$ cat config.mk
export PLATFORM = ihp-sg13g2
export DESIGN_NAME = fetch_unit
export DESIGN_NICKNAME = d
export VERILOG_FILES = /design/src/rtl/fetch_pkg.sv /design/src/rtl/rv_pkg.sv /design/src/rtl/pc_reg.sv /design/src/rtl/fetch_unit.sv
export SDC_FILE = /design/constraint.sdc
export NUM_CORES = 1
export LEC_CHECK = 0
export BUFFER_PORTS_ARGS = -buffer_cell sg13g2_buf_1
export CAP_MARGIN = 20
export CORE_MARGIN = 24
export CORE_UTILIZATION = 25
export CTS_CLUSTER_DIAMETER = 80
export CTS_CLUSTER_SIZE = 7
export DETAILED_ROUTE_END_ITERATION = 7
export PLACE_DENSITY = 0.56
export SLEW_MARGIN = 20
export SYNTH_ARGS = -nofsm -noshare
export SYNTH_HDL_FRONTEND = slang
export SYNTH_SLANG_ARGS = --single-unit
$ cat constraint.sdc
create_clock -name clk -period 0.95 [get_ports clk]
set_input_delay 0 -clock clk [delete_from_list [all_inputs] [get_ports clk]]
set_output_delay 0 -clock clk [all_outputs]
set_load 0.005 [all_outputs]
$ cat src/rtl/fetch_pkg.sv
// Fetch-stage local types.
package fetch_pkg;
    typedef enum logic {IDLE = 1'b0, WAIT = 1'b1} fetch_state_t;
endpackage

$ cat src/rtl/rv_pkg.sv
// Core-wide constants shared by the RV64 multicycle datapath and control unit.
package rv_pkg;
    localparam int          XLEN      = 64;
    localparam logic [31:0] NOP_INSTR = 32'h0000_0013;

    localparam logic [6:0] OP_LOAD   = 7'b0000011;
    localparam logic [6:0] OP_STORE  = 7'b0100011;
    localparam logic [6:0] OP_BRANCH = 7'b1100011;
    localparam logic [6:0] OP_IMM    = 7'b0010011;
    localparam logic [6:0] OP_REG    = 7'b0110011;
    localparam logic [6:0] OP_JAL    = 7'b1101111;
    localparam logic [6:0] OP_LUI    = 7'b0110111;
endpackage

$ cat src/rtl/pc_reg.sv
// Architectural PC register with the control unit's write/branch-take decision.
module pc_reg #(
    parameter int              XLEN     = 64,
    parameter logic [XLEN-1:0] RESET_PC = '0
) (
    input  logic            clk,
    input  logic            rst_n,
    input  logic            pc_write,
    input  logic            pc_write_cond,
    input  logic            branch_op,
    input  logic            pc_src,
    input  logic [XLEN-1:0] alu_result,
    input  logic [XLEN-1:0] alu_out,
    input  logic            alu_zero,
    output logic [XLEN-1:0] pc
);
    logic            w_take;
    logic [XLEN-1:0] w_next;
    logic [XLEN-1:0] r_pc;

    // branch_op flips the sense of the zero flag: beq takes on zero, bne on nonzero
    assign w_take = pc_write | (pc_write_cond & (alu_zero ^ branch_op));
    assign w_next = pc_src ? alu_out : alu_result;

    always_ff @(posedge clk) begin
        if (!rst_n)      r_pc <= RESET_PC;
        else if (w_take) r_pc <= w_next;
    end

    assign pc = r_pc;
endmodule

$ cat src/rtl/fetch_unit.sv
// PC + instruction fetch stage: single outstanding request to imem, IR capture.
module fetch_unit
    import rv_pkg::*;
    import fetch_pkg::*;
#(
    parameter int              XLEN     = rv_pkg::XLEN,
    parameter logic [XLEN-1:0] RESET_PC = '0,
    parameter int              IMEM_AW  = 32
) (
    input  logic               clk,
    input  logic               rst_n,
    input  logic               fetch_start,
    input  logic               pc_write,
    input  logic               pc_write_cond,
    input  logic               branch_op,
    input  logic               pc_src,
    input  logic [XLEN-1:0]    alu_result,
    input  logic [XLEN-1:0]    alu_out,
    input  logic               alu_zero,
    output logic               imem_req,
    output logic [IMEM_AW-1:0] imem_addr,
    input  logic               imem_rvalid,
    input  logic [31:0]        imem_rdata,
    output logic [31:0]        instruction,
    output logic               instr_valid,
    output logic [XLEN-1:0]    pc,
    output logic [XLEN-1:0]    pc_cur,
    output logic               fetch_busy,
    output logic               misaligned_fault
);
    fetch_state_t       r_state, w_state_nxt;
    logic               r_req, w_req_nxt;
    logic [IMEM_AW-1:0] r_addr, w_addr_nxt;
    logic [31:0]        r_ir, w_ir_nxt;
    logic               r_ivalid, w_ivalid_nxt;
    logic [XLEN-1:0]    r_pc_cur, w_pc_cur_nxt;
    logic               r_fault, w_fault_nxt;
    logic [XLEN-1:0]    w_pc;

    pc_reg #(.XLEN(XLEN), .RESET_PC(RESET_PC)) u_pc_reg (
        .clk          (clk),
        .rst_n        (rst_n),
        .pc_write     (pc_write),
        .pc_write_cond(pc_write_cond),
        .branch_op    (branch_op),
        .pc_src       (pc_src),
        .alu_result   (alu_result),
        .alu_out      (alu_out),
        .alu_zero     (alu_zero),
        .pc           (w_pc)
    );

    always_ff @(posedge clk) begin
        if (!rst_n) begin
            r_state  <= IDLE;
            r_req    <= 1'b0;
            r_addr   <= '0;
            r_ir     <= NOP_INSTR;
            r_ivalid <= 1'b0;
            r_pc_cur <= RESET_PC;
            r_fault  <= 1'b0;
        end else begin
            r_state  <= w_state_nxt;
            r_req    <= w_req_nxt;
            r_addr   <= w_addr_nxt;
            r_ir     <= w_ir_nxt;
            r_ivalid <= w_ivalid_nxt;
            r_pc_cur <= w_pc_cur_nxt;
            r_fault  <= w_fault_nxt;
        end
    end

    // The request samples the pre-edge PC, so a same-cycle PC write (PC+4) never
    // disturbs the fetch it accompanies or one already in flight.
    always_comb begin
        w_state_nxt  = r_state;
        w_req_nxt    = r_req;
        w_addr_nxt   = r_addr;
        w_ir_nxt     = r_ir;
        w_ivalid_nxt = r_ivalid;
        w_pc_cur_nxt = r_pc_cur;
        w_fault_nxt  = r_fault;
        case (r_state)
            IDLE: begin
                if (fetch_start) begin
                    w_ivalid_nxt = 1'b0;
                    if (w_pc[1:0] == 2'b00) begin
                        w_state_nxt  = WAIT;
                        w_req_nxt    = 1'b1;
                        w_addr_nxt   = w_pc[IMEM_AW-1:0];
                        w_pc_cur_nxt = w_pc;
                        w_fault_nxt  = 1'b0;
                    end else begin
                        w_fault_nxt  = 1'b1;
                    end
                end
            end
            WAIT: begin
                if (imem_rvalid) begin
                    w_state_nxt  = IDLE;
                    w_req_nxt    = 1'b0;
                    w_ir_nxt     = imem_rdata;
                    w_ivalid_nxt = 1'b1;
                end
            end
            default: w_state_nxt = IDLE;
        endcase
    end

    assign imem_req         = r_req;
    assign imem_addr        = r_addr;
    assign instruction      = r_ir;
    assign instr_valid      = r_ivalid;
    assign pc               = w_pc;
    assign pc_cur           = r_pc_cur;
    assign fetch_busy       = (r_state == WAIT);
    assign misaligned_fault = r_fault;
endmodule

==> reports/qor.txt, run 1 <==
Status - finished, violations left
Violated checks - max-fanout violations
First-pass GRT wire length - 70600 um
Simple-Gate Fraction of Synth Area - 15.3%
Synth Warn # - 1
# Taps - 0
CTS tree - done
DRC Markers - 0
# IOs - 365
WS Path Type - register to register
Critical path's largest stage delay - 190 ps
Setup slack at placement - -89.4 ps
Die area - 84800 um^2
Mux share of post-synthesis cell area - 0%
Cell Count, Final, Fillers Out - 1657
Power Dens Cells - 846 nW/um^2
Antenna Nets Post-Route - 0
RR Startpoint - fetch_busy
Sw Ratio - 18.9%
CTS Buffer Depth - 3
Port buffer count - 364
Peak supply drop - 20700 uV
Final net count - 1824
Htree depth - 5
Hold slack - 45.7 ps
Endpoint, Worst Hold - u_pc_reg.pc[61]
Clock sink total - 164
Initial Utilization - 25.6%
RR Endpoint - pc_cur[35]
CP cell instances - nand2b_2 > buf_8 > buf_8 > o21ai_1 > a21oi_1
Int Pwr - 16.2 mW
Worst hold path type - primary input to register
Area Growth Syn to Fin - 59.6%
Combinational power share - 12.7%
CTS clk-pin slew, worst paths - 30 ps
Die extent in x - 291 um
CP bufs+invs - 2
Largest register FFs - 64
DR iter-0 viols - 426
Drt pass-1 iters - 4
Net Sw Power - 3.78 mW
Beginning of the worst hold path - branch_op
FP Rows - 63
RSZ-0062 raised after global routing - true
Register-to-register setup slack - 40 ps
Design area - 23600 um^2
Cell family with most CP delay - buffers and inverters
Worst-Skew Late Latency - 370 ps
Main combinational cell family by area after synthesis - compound AO/OA/AOI/OAI gates
Final period util - 96.0%
Seq pwr share - 50.3%
Core Box Area - 57800 um^2
Slew headroom - 92.8%
GRT Overall Usage - 7.36%
Vias - 8794
CP max-delay cell - dfrbpq_2
Metal3 WL - 20900 um
Post-layout min period - 912 ps
Initial antenna violation count - 0
Drt total wl - 48200 um
Core Util, Final - 40.8%
Total gr overflow - 0
Total design power - 20.0 mW
Placer Congestion - 0.585
Leak - 2310 nW
CP max FO - 7
Fmax - 1100 MHz
Drt via density - 5.31
Register area share after synthesis - 54.3%
Placed cells - 1434
Startpoint types - register
Final hold violation count - 0
CP arrival - 1160 ps
Uppermost layer routed - Metal4
DR WL Metal4 - 1070 um
Post-synthesis compound-gate area fraction - 20.0%
Hold Path Cell Cnt - 5
XOR/XNOR Fraction of Synth Area - 0.0982%
Syn Inst Count - 851
WP data required - 1200 ps
Register bit count reported by yosys - 164
Overall die height - 291 um
TNS Setup - 0 ps
Share of cells above drive strength 1 - 9.60%
Clock root cell - buf_8
Slew Limit Fails - 0
Worst-case reg-to-reg path depth - 5
Largest net degree at the start of global routing - 17
Max_cap viols - 0
Cell variety after synth - 21
ANT cells - 0
Vias in the first global route - 9210
Crit end category - register
Setup Skew - 4.30 ps
Clock share of power - 37.0%
Final worst slack - 37.8 ps
Avg Inst Size Synth - 17.4 um^2
Worst slew pin tran - 180 ps
Synthesized area - 14800 um^2
WL/cell - 29.1 um
Max-fanout violation count - 1
Final setup vio count - 0
Metal2 wire length - 26200 um
Most used cell along the critical path - buf_8
Number of buffers created by CTS - 49
Hpwl dp - 38000 um
Placed inst area - 19200 um^2
## layout make-up
cell class	count	area (um^2)
sequential	164	8040
fill	3565	34200
tie	164	1190
clock buffer	49	1500
clock inverter	4	21.8
timing repair buffer	715	7600
inverter	4	23.6
multi-input combinational	557	5230
## synthesized netlist by cell type (all sizes together)
| cell | number | area share (%) |
|---|---|---|
| or2 | 1 | 0.061 |
| dfrbpq | 164 | 54 |
| nand2 | 37 | 1.8 |
| inv | 4 | 0.16 |
| a21oi | 95 | 5.8 |
| nor2 | 67 | 3.3 |
| o21ai | 127 | 7.8 |
| a221oi | 64 | 6.3 |
| tiehi | 1 | 0.049 |
| nor2b | 1 | 0.061 |
| buf | 125 | 10 |
| a21o | 1 | 0.086 |
| xor2 | 1 | 0.098 |
| nand2b | 66 | 4.1 |
| nand3 | 97 | 6.0 |
## cells by family (layout without fill, tap and decap cells)
logic type / after synthesis / after routing
AOI/OAI and AO/OA: 287 / 287
xor gates and xnor gates: 1 / 1
DFF: 164 / 164
buffers and inverters: 129 / 772
and+or+nand+nor: 269 / 269
other: 1 / 164
## worst register-to-register path, stage delays in order (launching register included)
cell and delay [ps]:
dfrbpq_2 190, nand2b_2 190, buf_8 140, buf_8 80, o21ai_1 110, a21oi_1 80
## cell usage in the layout, fill, tap and decap left out
cell type	n
nor2_2	1
o21ai_1	127
buf_2	43
or2_1	1
a221oi_1	64
inv_1	7
dfrbpq_1	162
nor2b_1	1
a21o_1	1
buf_16	17
nand2b_2	1
nand2_1	37
dfrbpq_2	2
tiehi	164
buf_8	73
buf_4	21
dlygate4sd3_1	164
nand3_1	97
nand2b_1	65
buf_1	446
nor2_1	66
inv_2	1
xor2_1	1
a21oi_1	95
## how the worst max path moves through the flow
| stage | from | to | depth (start not counted) |
|---|---|---|---|
| final | fetch_busy | pc_cur[35] | 5 |
| after global routing | fetch_busy | imem_addr[27] | 5 |
| after CTS | fetch_busy | pc_cur[35] | 5 |
| after detailed placement | pc_src | u_pc_reg.pc[31] | 7 |
| after global placement | pc_src | u_pc_reg.pc[5] | 5 |
| after floorplan | fetch_busy | pc_cur[52] | 6 |
## metal layers
metal	vias up	GRT usage, %
Metal3	165	11.6
Metal5	-	0
Metal4	0	0.0505
Metal2	4030	18.4
Metal1	4599	-
## power groups by stage
stage	combinational [mW]	sequential, mW	clock [mW]
global placement	1.98	10.1	0
global route	2.78	10.1	7.82
finish	2.54	10.1	7.39
floorplan	1.05	10.1	0
CTS	2.47	10.1	7.49
detailed placement	2.00	10.1	0
## timing repair
action	4_1_cts	5_1_grt
pin swaps	0	49
resized for setup	0	23
setup endpoints to repair	9	64
setup buffers	1	5
hold endpoints to repair	101	0
hold buffers	164	0
Power figures use the tool's default switching activity.
==> run 2: changes to the inputs <==
- PLACE_DENSITY: 0.56 -> 0.58
- SETUP_SLACK_MARGIN: default -> 0.02
- TNS_END_PERCENT: default -> 1
- clock period: 0.95 -> 0.8 ns (I/O delays scaled with it)
==> run 2 against run 1 <==
  * The flow finishes with violations (max-fanout violations, negative setup slack)
  * Via count increased by 0.78%
  * Clock skew up 1.2 ps
  * Critical path depth stayed put
  * Utilization is 0.87 points higher
  * Register-to-register slack got worse by 160 ps
  * Cell area up 2.1%
  * Die area did not move
  * Hold slack lost 13 ps
  * Highest routed layer unchanged
==> reports/qor.txt, run 2 (synthesized netlist as in run 1, its figures left out) <==
Setup slack at placement - -282 ps (was -89.4 ps)
Max_cap viols - 0 (unchanged)
CTS tree - done (unchanged)
WP data required - 1040 ps (was 1200 ps)
Drt total wl - 50300 um (was 48200 um)
RR Startpoint - fetch_busy (unchanged)
Port buffer count - 364 (unchanged)
Post-layout min period - 920 ps (was 912 ps)
Startpoint types - register (unchanged)
Drt pass-1 iters - 5 (was 4)
Hold slack - 32.8 ps (was 45.7 ps)
# IOs - 365 (unchanged)
Worst hold path type - primary input to register (unchanged)
FP Rows - 63 (unchanged)
Overall die height - 291 um (unchanged)
ANT cells - 0 (unchanged)
Area Growth Syn to Fin - 63.1% (was 59.6%)
CP Launch Point - fetch_busy (unchanged)
Crit end category - register (unchanged)
Final setup vio count - 69 (was 0)
CTS Buffer Depth - 3 (unchanged)
GRT Overall Usage - 7.58% (was 7.36%)
DR WL Metal4 - 1140 um (was 1070 um)
Antenna Nets Post-Route - 0 (unchanged)
Largest net degree at the start of global routing - 17 (unchanged)
Commonest non-fill, non-tap cells in the layout - buf_1 (424), tiehi (164), dlygate4sd3_1 (159), dfrbpq_1 (158), o21ai_1 (127) (was buf_1 (446), tiehi (164), dlygate4sd3_1 (164), dfrbpq_1 (162), o21ai_1 (127))
Vias - 8863 (was 8794)
Metal2 Usage GRT - 18.8% (was 18.4%)
Metal4 Usage GRT - 0.0808% (was 0.0505%)
Violated checks - max-fanout violations, negative setup slack (was max-fanout violations)
Total design power - 23.9 mW (was 20.0 mW)
CP max FO - 8 (was 7)
WL/cell - 30.2 um (was 29.1 um)
Initial Utilization - 25.6% (unchanged)
Htree depth - 5 (unchanged)
Die area - 84800 um^2 (unchanged)
Final worst slack - -120 ps (was 37.8 ps)
Core Box Area - 57800 um^2 (unchanged)
First-pass GRT wire length - 72000 um (was 70600 um)
Initial antenna violation count - 0 (unchanged)
Clock sink total - 164 (unchanged)
Drt via density - 5.32 (was 5.31)
Register-to-register setup slack - -120 ps (was 40 ps)
Busiest grt layer - Metal2 (unchanged)
Largest register FFs - 64 (unchanged)
Setup Skew - 5.55 ps (was 4.30 ps)
# Taps - 0 (unchanged)
Worst setup endpoint - pc_cur[44] (was pc_cur[35])
Final period util - 115% (was 96.0%)
Die extent in x - 291 um (unchanged)
Placer Congestion - 0.602 (was 0.585)
CP max-delay cell - dfrbpq_2 (unchanged)
Fill cell count - 3526 (was 3565)
Metal3 Use GR - 12.1% (was 11.6%)
Commonest non-fill, non-tap cell in the layout - buf_1 (unchanged)
Worst-case reg-to-reg path depth - 5 (unchanged)
CP cell instances - nand2b_2 > buf_2 > buf_8 > o21ai_1 > a21oi_1 (was nand2b_2 > buf_8 > buf_8 > o21ai_1 > a21oi_1)
Fmax - 1090 MHz (was 1100 MHz)
CP arrival - 1160 ps (about the same)
Slew headroom - 92.7% (was 92.8%)
CTS clk-pin slew, worst paths - 30 ps (about the same)
Final hold violation count - 0 (unchanged)
Metal2 wire length - 27000 um (was 26200 um)
Clock root cell - buf_8 (unchanged)
RSZ-0062 raised after global routing - true (unchanged)
Critical path's largest stage delay - 200 ps (was 190 ps)
Metal3 WL - 22100 um (was 20900 um)
WS Path Type - register to register (unchanged)
CP Depth - 5 (unchanged)
Number of buffers created by CTS - 49 (unchanged)
TNS Setup - -4960 ps (was 0 ps)
Total gr overflow - 0 (unchanged)
Hpwl dp - 38900 um (was 38000 um)
DR iter-0 viols - 424 (was 426)
Vias in the first global route - 9201 (was 9210)
Hold Path Cell Cnt - 4 (was 5)
Final net count - 1832 (was 1824)
Worst-Skew Late Latency - 370 ps (about the same)
Status - finished, violations left (unchanged)
Worst slew pin tran - 183 ps (was 180 ps)
Peak supply drop - 15700 uV (was 20700 uV)
Power Dens Cells - 991 nW/um^2 (was 846 nW/um^2)
CP bufs+invs - 2 (unchanged)
RR Endpoint - pc_cur[44] (was pc_cur[35])
Leak - 2300 nW (was 2310 nW)
Max-fanout violation count - 1 (unchanged)
DRC Markers - 0 (unchanged)
Cell family with most CP delay - buffers and inverters (unchanged)
Share of cells above drive strength 1 - 12.3% (was 9.60%)
Slew Limit Fails - 0 (unchanged)
## run 2: where the power goes
| group | switching (mW) | internal [mW] |
|---|---|---|
| sequential | 0.254 | 11.7 |
| clock | 2.82 | 5.96 |
| combinational | 1.46 | 1.70 |
| total | 4.53 | 19.4 |
## run 2: layer usage
| layer | up-vias | part of all wire (%) |
|---|---|---|
| Metal5 | - | 0 |
| Metal4 | 0 | 2.3 |
| Metal3 | 188 | 44 |
| Metal2 | 4072 | 54 |
| Metal1 | 4603 | - |
## run 2: tightest hold or removal path: stages
cell and delay, ps:
buf_1 100, buf_4 130, nor2_1 70, a221oi_1 60
## run 2: area by class of cell
cell class / count / area, um^2 / area share [%]
sequential: 164 / 8050 / 33.4
tie: 164 / 1190 / 4.94
clock inverter: 4 / 21.8 / 0.0903
clock buffer: 50 / 1510 / 6.27
inverter: 4 / 23.6 / 0.0978
multi-input combinational: 557 / 5280 / 21.9
timing repair buffer: 723 / 8040 / 33.3
## run 2: what timing repair did
action                     CTS  global route
hold buffers               164             0
gates resized for setup     43            34
pin swaps                   24            22
setup buffers                7             0
hold endpoints to repair   103             0
setup endpoints to repair  104           121
## run 2: worst min-delay path by stage
stage                              start              end
after global placement    imem_rdata[16]  instruction[16]
after detailed placement  imem_rdata[31]  instruction[31]
final                           pc_write  u_pc_reg.pc[59]
after global routing            pc_write  u_pc_reg.pc[26]
after floorplan           imem_rdata[12]  instruction[12]
after CTS                       pc_write  u_pc_reg.pc[32]
## run 2: metrics by stage
| step | util, % | std cells | cell area, um^2 |
|---|---|---|---|
| 2_1_floorplan | - | 1014 | 16000 |
| 3_3_place_gp | 33.7 | 1442 | 19500 |
| 3_5_place_dp | 33.7 | 1442 | 19500 |
| 4_1_cts | 41.5 | 1666 | 24000 |
| 5_1_grt | 41.7 | 1666 | 24100 |
| 6_report | 41.7 | 1666 | 24100 |
==> run 3: changes to the inputs <==
- CORE_UTILIZATION: 25 -> 45
- PLACE_DENSITY: 0.58 -> 0.88
==> run 3 against run 2 <==
  * The flow still finishes with violations (max-fanout violations, negative setup slack)
  * Clock power up 0.7%
  * Cell area shrank 0.87%
  * Setup slack got worse by 22 ps
  * Utilization is 33 points higher
  * Clock-buffer cell count decreased by 1
  * Sequential power hardly changed
  * Power up 0.56%
  * Critical endpoint is now misaligned_fault
  * Largest power group unchanged
  * Highest routed layer is now Metal5
==> reports/qor.txt, run 3 (synthesized netlist as in run 1, its figures left out) <==
Status - finished, violations left (unchanged)
Violated checks - max-fanout violations, negative setup slack (unchanged)
Placer Congestion - 0.592 (was 0.602)
Slew headroom - 91.8% (was 92.7%)
Core Box Area - 32100 um^2 (was 57800 um^2)
CTS clk-pin slew, worst paths - 30 ps (about the same)
Final hold violation count - 0 (unchanged)
Metal2 wire length - 29100 um (was 27000 um)
ANT cells - 0 (unchanged)
Port buffer count - 364 (unchanged)
First-pass GRT wire length - 79600 um (was 72000 um)
Worst hold path type - primary input to register (unchanged)
RR Startpoint - fetch_busy (unchanged)
Total gr overflow - 0 (unchanged)
Drt pass-1 iters - 5 (unchanged)
Drt total wl - 56400 um (was 50300 um)
FP Rows - 47 (was 63)
Clock sink total - 164 (unchanged)
Worst-Skew Late Latency - 380 ps (was 370 ps)
Register-to-register setup slack - -140 ps (was -120 ps)
Endpoint, Worst Hold - u_pc_reg.pc[2] (was u_pc_reg.pc[59])
Post-layout min period - 942 ps (was 920 ps)
Power Dens Cells - 1010 nW/um^2 (was 991 nW/um^2)
Leak - 761 nW (was 2300 nW)
Placed inst area - 19200 um^2 (was 19500 um^2)
Final setup vio count - 80 (was 69)
Drt via density - 6.09 (was 5.32)
Initial Utilization - 46.0% (was 25.6%)
Antenna Nets Post-Route - 0 (unchanged)
Core Util, Final - 74.3% (was 41.7%)
RSZ-0062 raised after global routing - true (unchanged)
DRC Markers - 0 (unchanged)
Design area - 23900 um^2 (was 24100 um^2)
RR Endpoint - misaligned_fault (was pc_cur[44])
Htree depth - 5 (unchanged)
Startpoint types - register (unchanged)
Share of cells above drive strength 1 - 14.6% (was 12.3%)
Clock root cell - buf_8 (unchanged)
Final worst slack - -142 ps (was -120 ps)
WS Path Type - register to register (unchanged)
Hpwl dp - 36600 um (was 38900 um)
CP arrival - 1190 ps (was 1160 ps)
DR iter-0 viols - 979 (was 424)
Commonest non-fill, non-tap cell in the layout - buf_1 (unchanged)
Commonest non-fill, non-tap cells in the layout - buf_1 (410), tiehi (164), dfrbpq_1 (149), dlygate4sd3_1 (145), o21ai_1 (127) (was buf_1 (424), tiehi (164), dlygate4sd3_1 (159), dfrbpq_1 (158), o21ai_1 (127))
DR WL Metal4 - 6260 um (was 1140 um)
CP max FO - 7 (was 8)
Area Growth Syn to Fin - 61.6% (was 63.1%)
Crit end category - register (unchanged)
Vias in the first global route - 9735 (was 9201)
Beginning of the worst hold path - pc_write_cond (was pc_write)
# IOs - 365 (unchanged)
WP data required - 1050 ps (was 1040 ps)
Uppermost layer routed - Metal5 (was Metal4)
Die area - 52600 um^2 (was 84800 um^2)
Max_cap viols - 0 (unchanged)
Number of buffers created by CTS - 49 (unchanged)
CP Launch Point - fetch_busy (unchanged)
Worst slew pin tran - 206 ps (was 183 ps)
Largest net degree at the start of global routing - 17 (unchanged)
Hold Path Cell Cnt - 4 (unchanged)
# Taps - 0 (unchanged)
Die extent in x - 229 um (was 291 um)
Worst-case reg-to-reg path depth - 6 (was 5)
TNS Setup - -4560 ps (was -4960 ps)
Vias - 10100 (was 8863)
Hold slack - 54.3 ps (was 32.8 ps)
Initial antenna violation count - 0 (unchanged)
Slew Limit Fails - 0 (unchanged)
WL/cell - 34.1 um (was 30.2 um)
Largest register FFs - 64 (unchanged)
Final period util - 118% (was 115%)
Placed cells - 1430 (was 1442)
Total design power - 24.0 mW (was 23.9 mW)
Max-fanout violation count - 1 (unchanged)
CTS Buffer Depth - 3 (unchanged)
Fmax - 1060 MHz (was 1090 MHz)
Cell Count, Final, Fillers Out - 1655 (was 1666)
Peak supply drop - 16700 uV (was 15700 uV)
Setup slack at placement - -176 ps (was -282 ps)
Setup Skew - 19.9 ps (was 5.55 ps)
GRT Overall Usage - 13.7% (was 7.58%)
Metal3 WL - 21000 um (was 22100 um)
Overall die height - 229 um (was 291 um)
Final net count - 1822 (was 1832)
CTS tree - done (unchanged)
run 3: changes by cell type in the layout (fill, tap and decap cells not counted):
cell / previous run / this run
dlygate4sd2_1: 5 / 18
buf_1: 424 / 410
a21oi_2: 6 / 20
a21oi_1: 89 / 75
dlygate4sd3_1: 159 / 145
dfrbpq_1: 158 / 149
nand2_1: 33 / 24
nand2_2: 4 / 13
buf_4: 37 / 31
buf_8: 80 / 74
dfrbpq_2: 6 / 15
buf_2: 47 / 66
buf_16: 21 / 18
run 3: area by class of cell:
class                           count  area (um^2)
Fill cell                        1235         8250
Sequential cell                   164         8060
Timing Repair Buffer              713         7710
Multi-Input combinational cell    557         5390
Clock buffer                       49         1500
Tie cell                          164         1190
Inverter                            4         23.6
Clock inverter                      4         21.8
run 3: where the power goes:
group / switching (mW) / internal (mW) / total, mW
Clock: 2.88 / 5.95 / 8.83
Sequential: 0.268 / 11.7 / 12.0
Combinational: 1.58 / 1.64 / 3.22
Total: 4.74 / 19.3 / 24.0
run 3: metal layers:
metal / GRT usage (%) / vias to the layer above
Metal1: - / 4584
Metal4: 2.75 / 12
Metal5: 0 / -
Metal2: 36.6 / 4775
Metal3: 17.9 / 713
run 3: critical path: stages, from the launching register on:
cell and delay [ps]:
dfrbpq_2 200, nand2b_2 140, buf_8 110, buf_1 80, buf_8 80, o21ai_1 140, a21oi_1 60
run 3: worst max-delay path by stage:
stage | end | slack, ps | cells past startpoint
3_3_place_gp | pc_cur[59] | -140 | 5
3_5_place_dp | pc_cur[59] | -180 | 5
5_1_grt | pc_cur[38] | -190 | 5
4_1_cts | imem_addr[6] | -70 | 5
2_1_floorplan | pc_cur[52] | -7 | 6
6_report | misaligned_fault | -140 | 6
run 3: repair_timing:
item,4_1_cts,5_1_grt
endpoints found under the hold margin,102,1
pin swaps,38,58
setup endpoints to repair,100,151
resized for setup,55,80
hold buffers,162,1
gates cloned,0,0
setup buffers,4,5
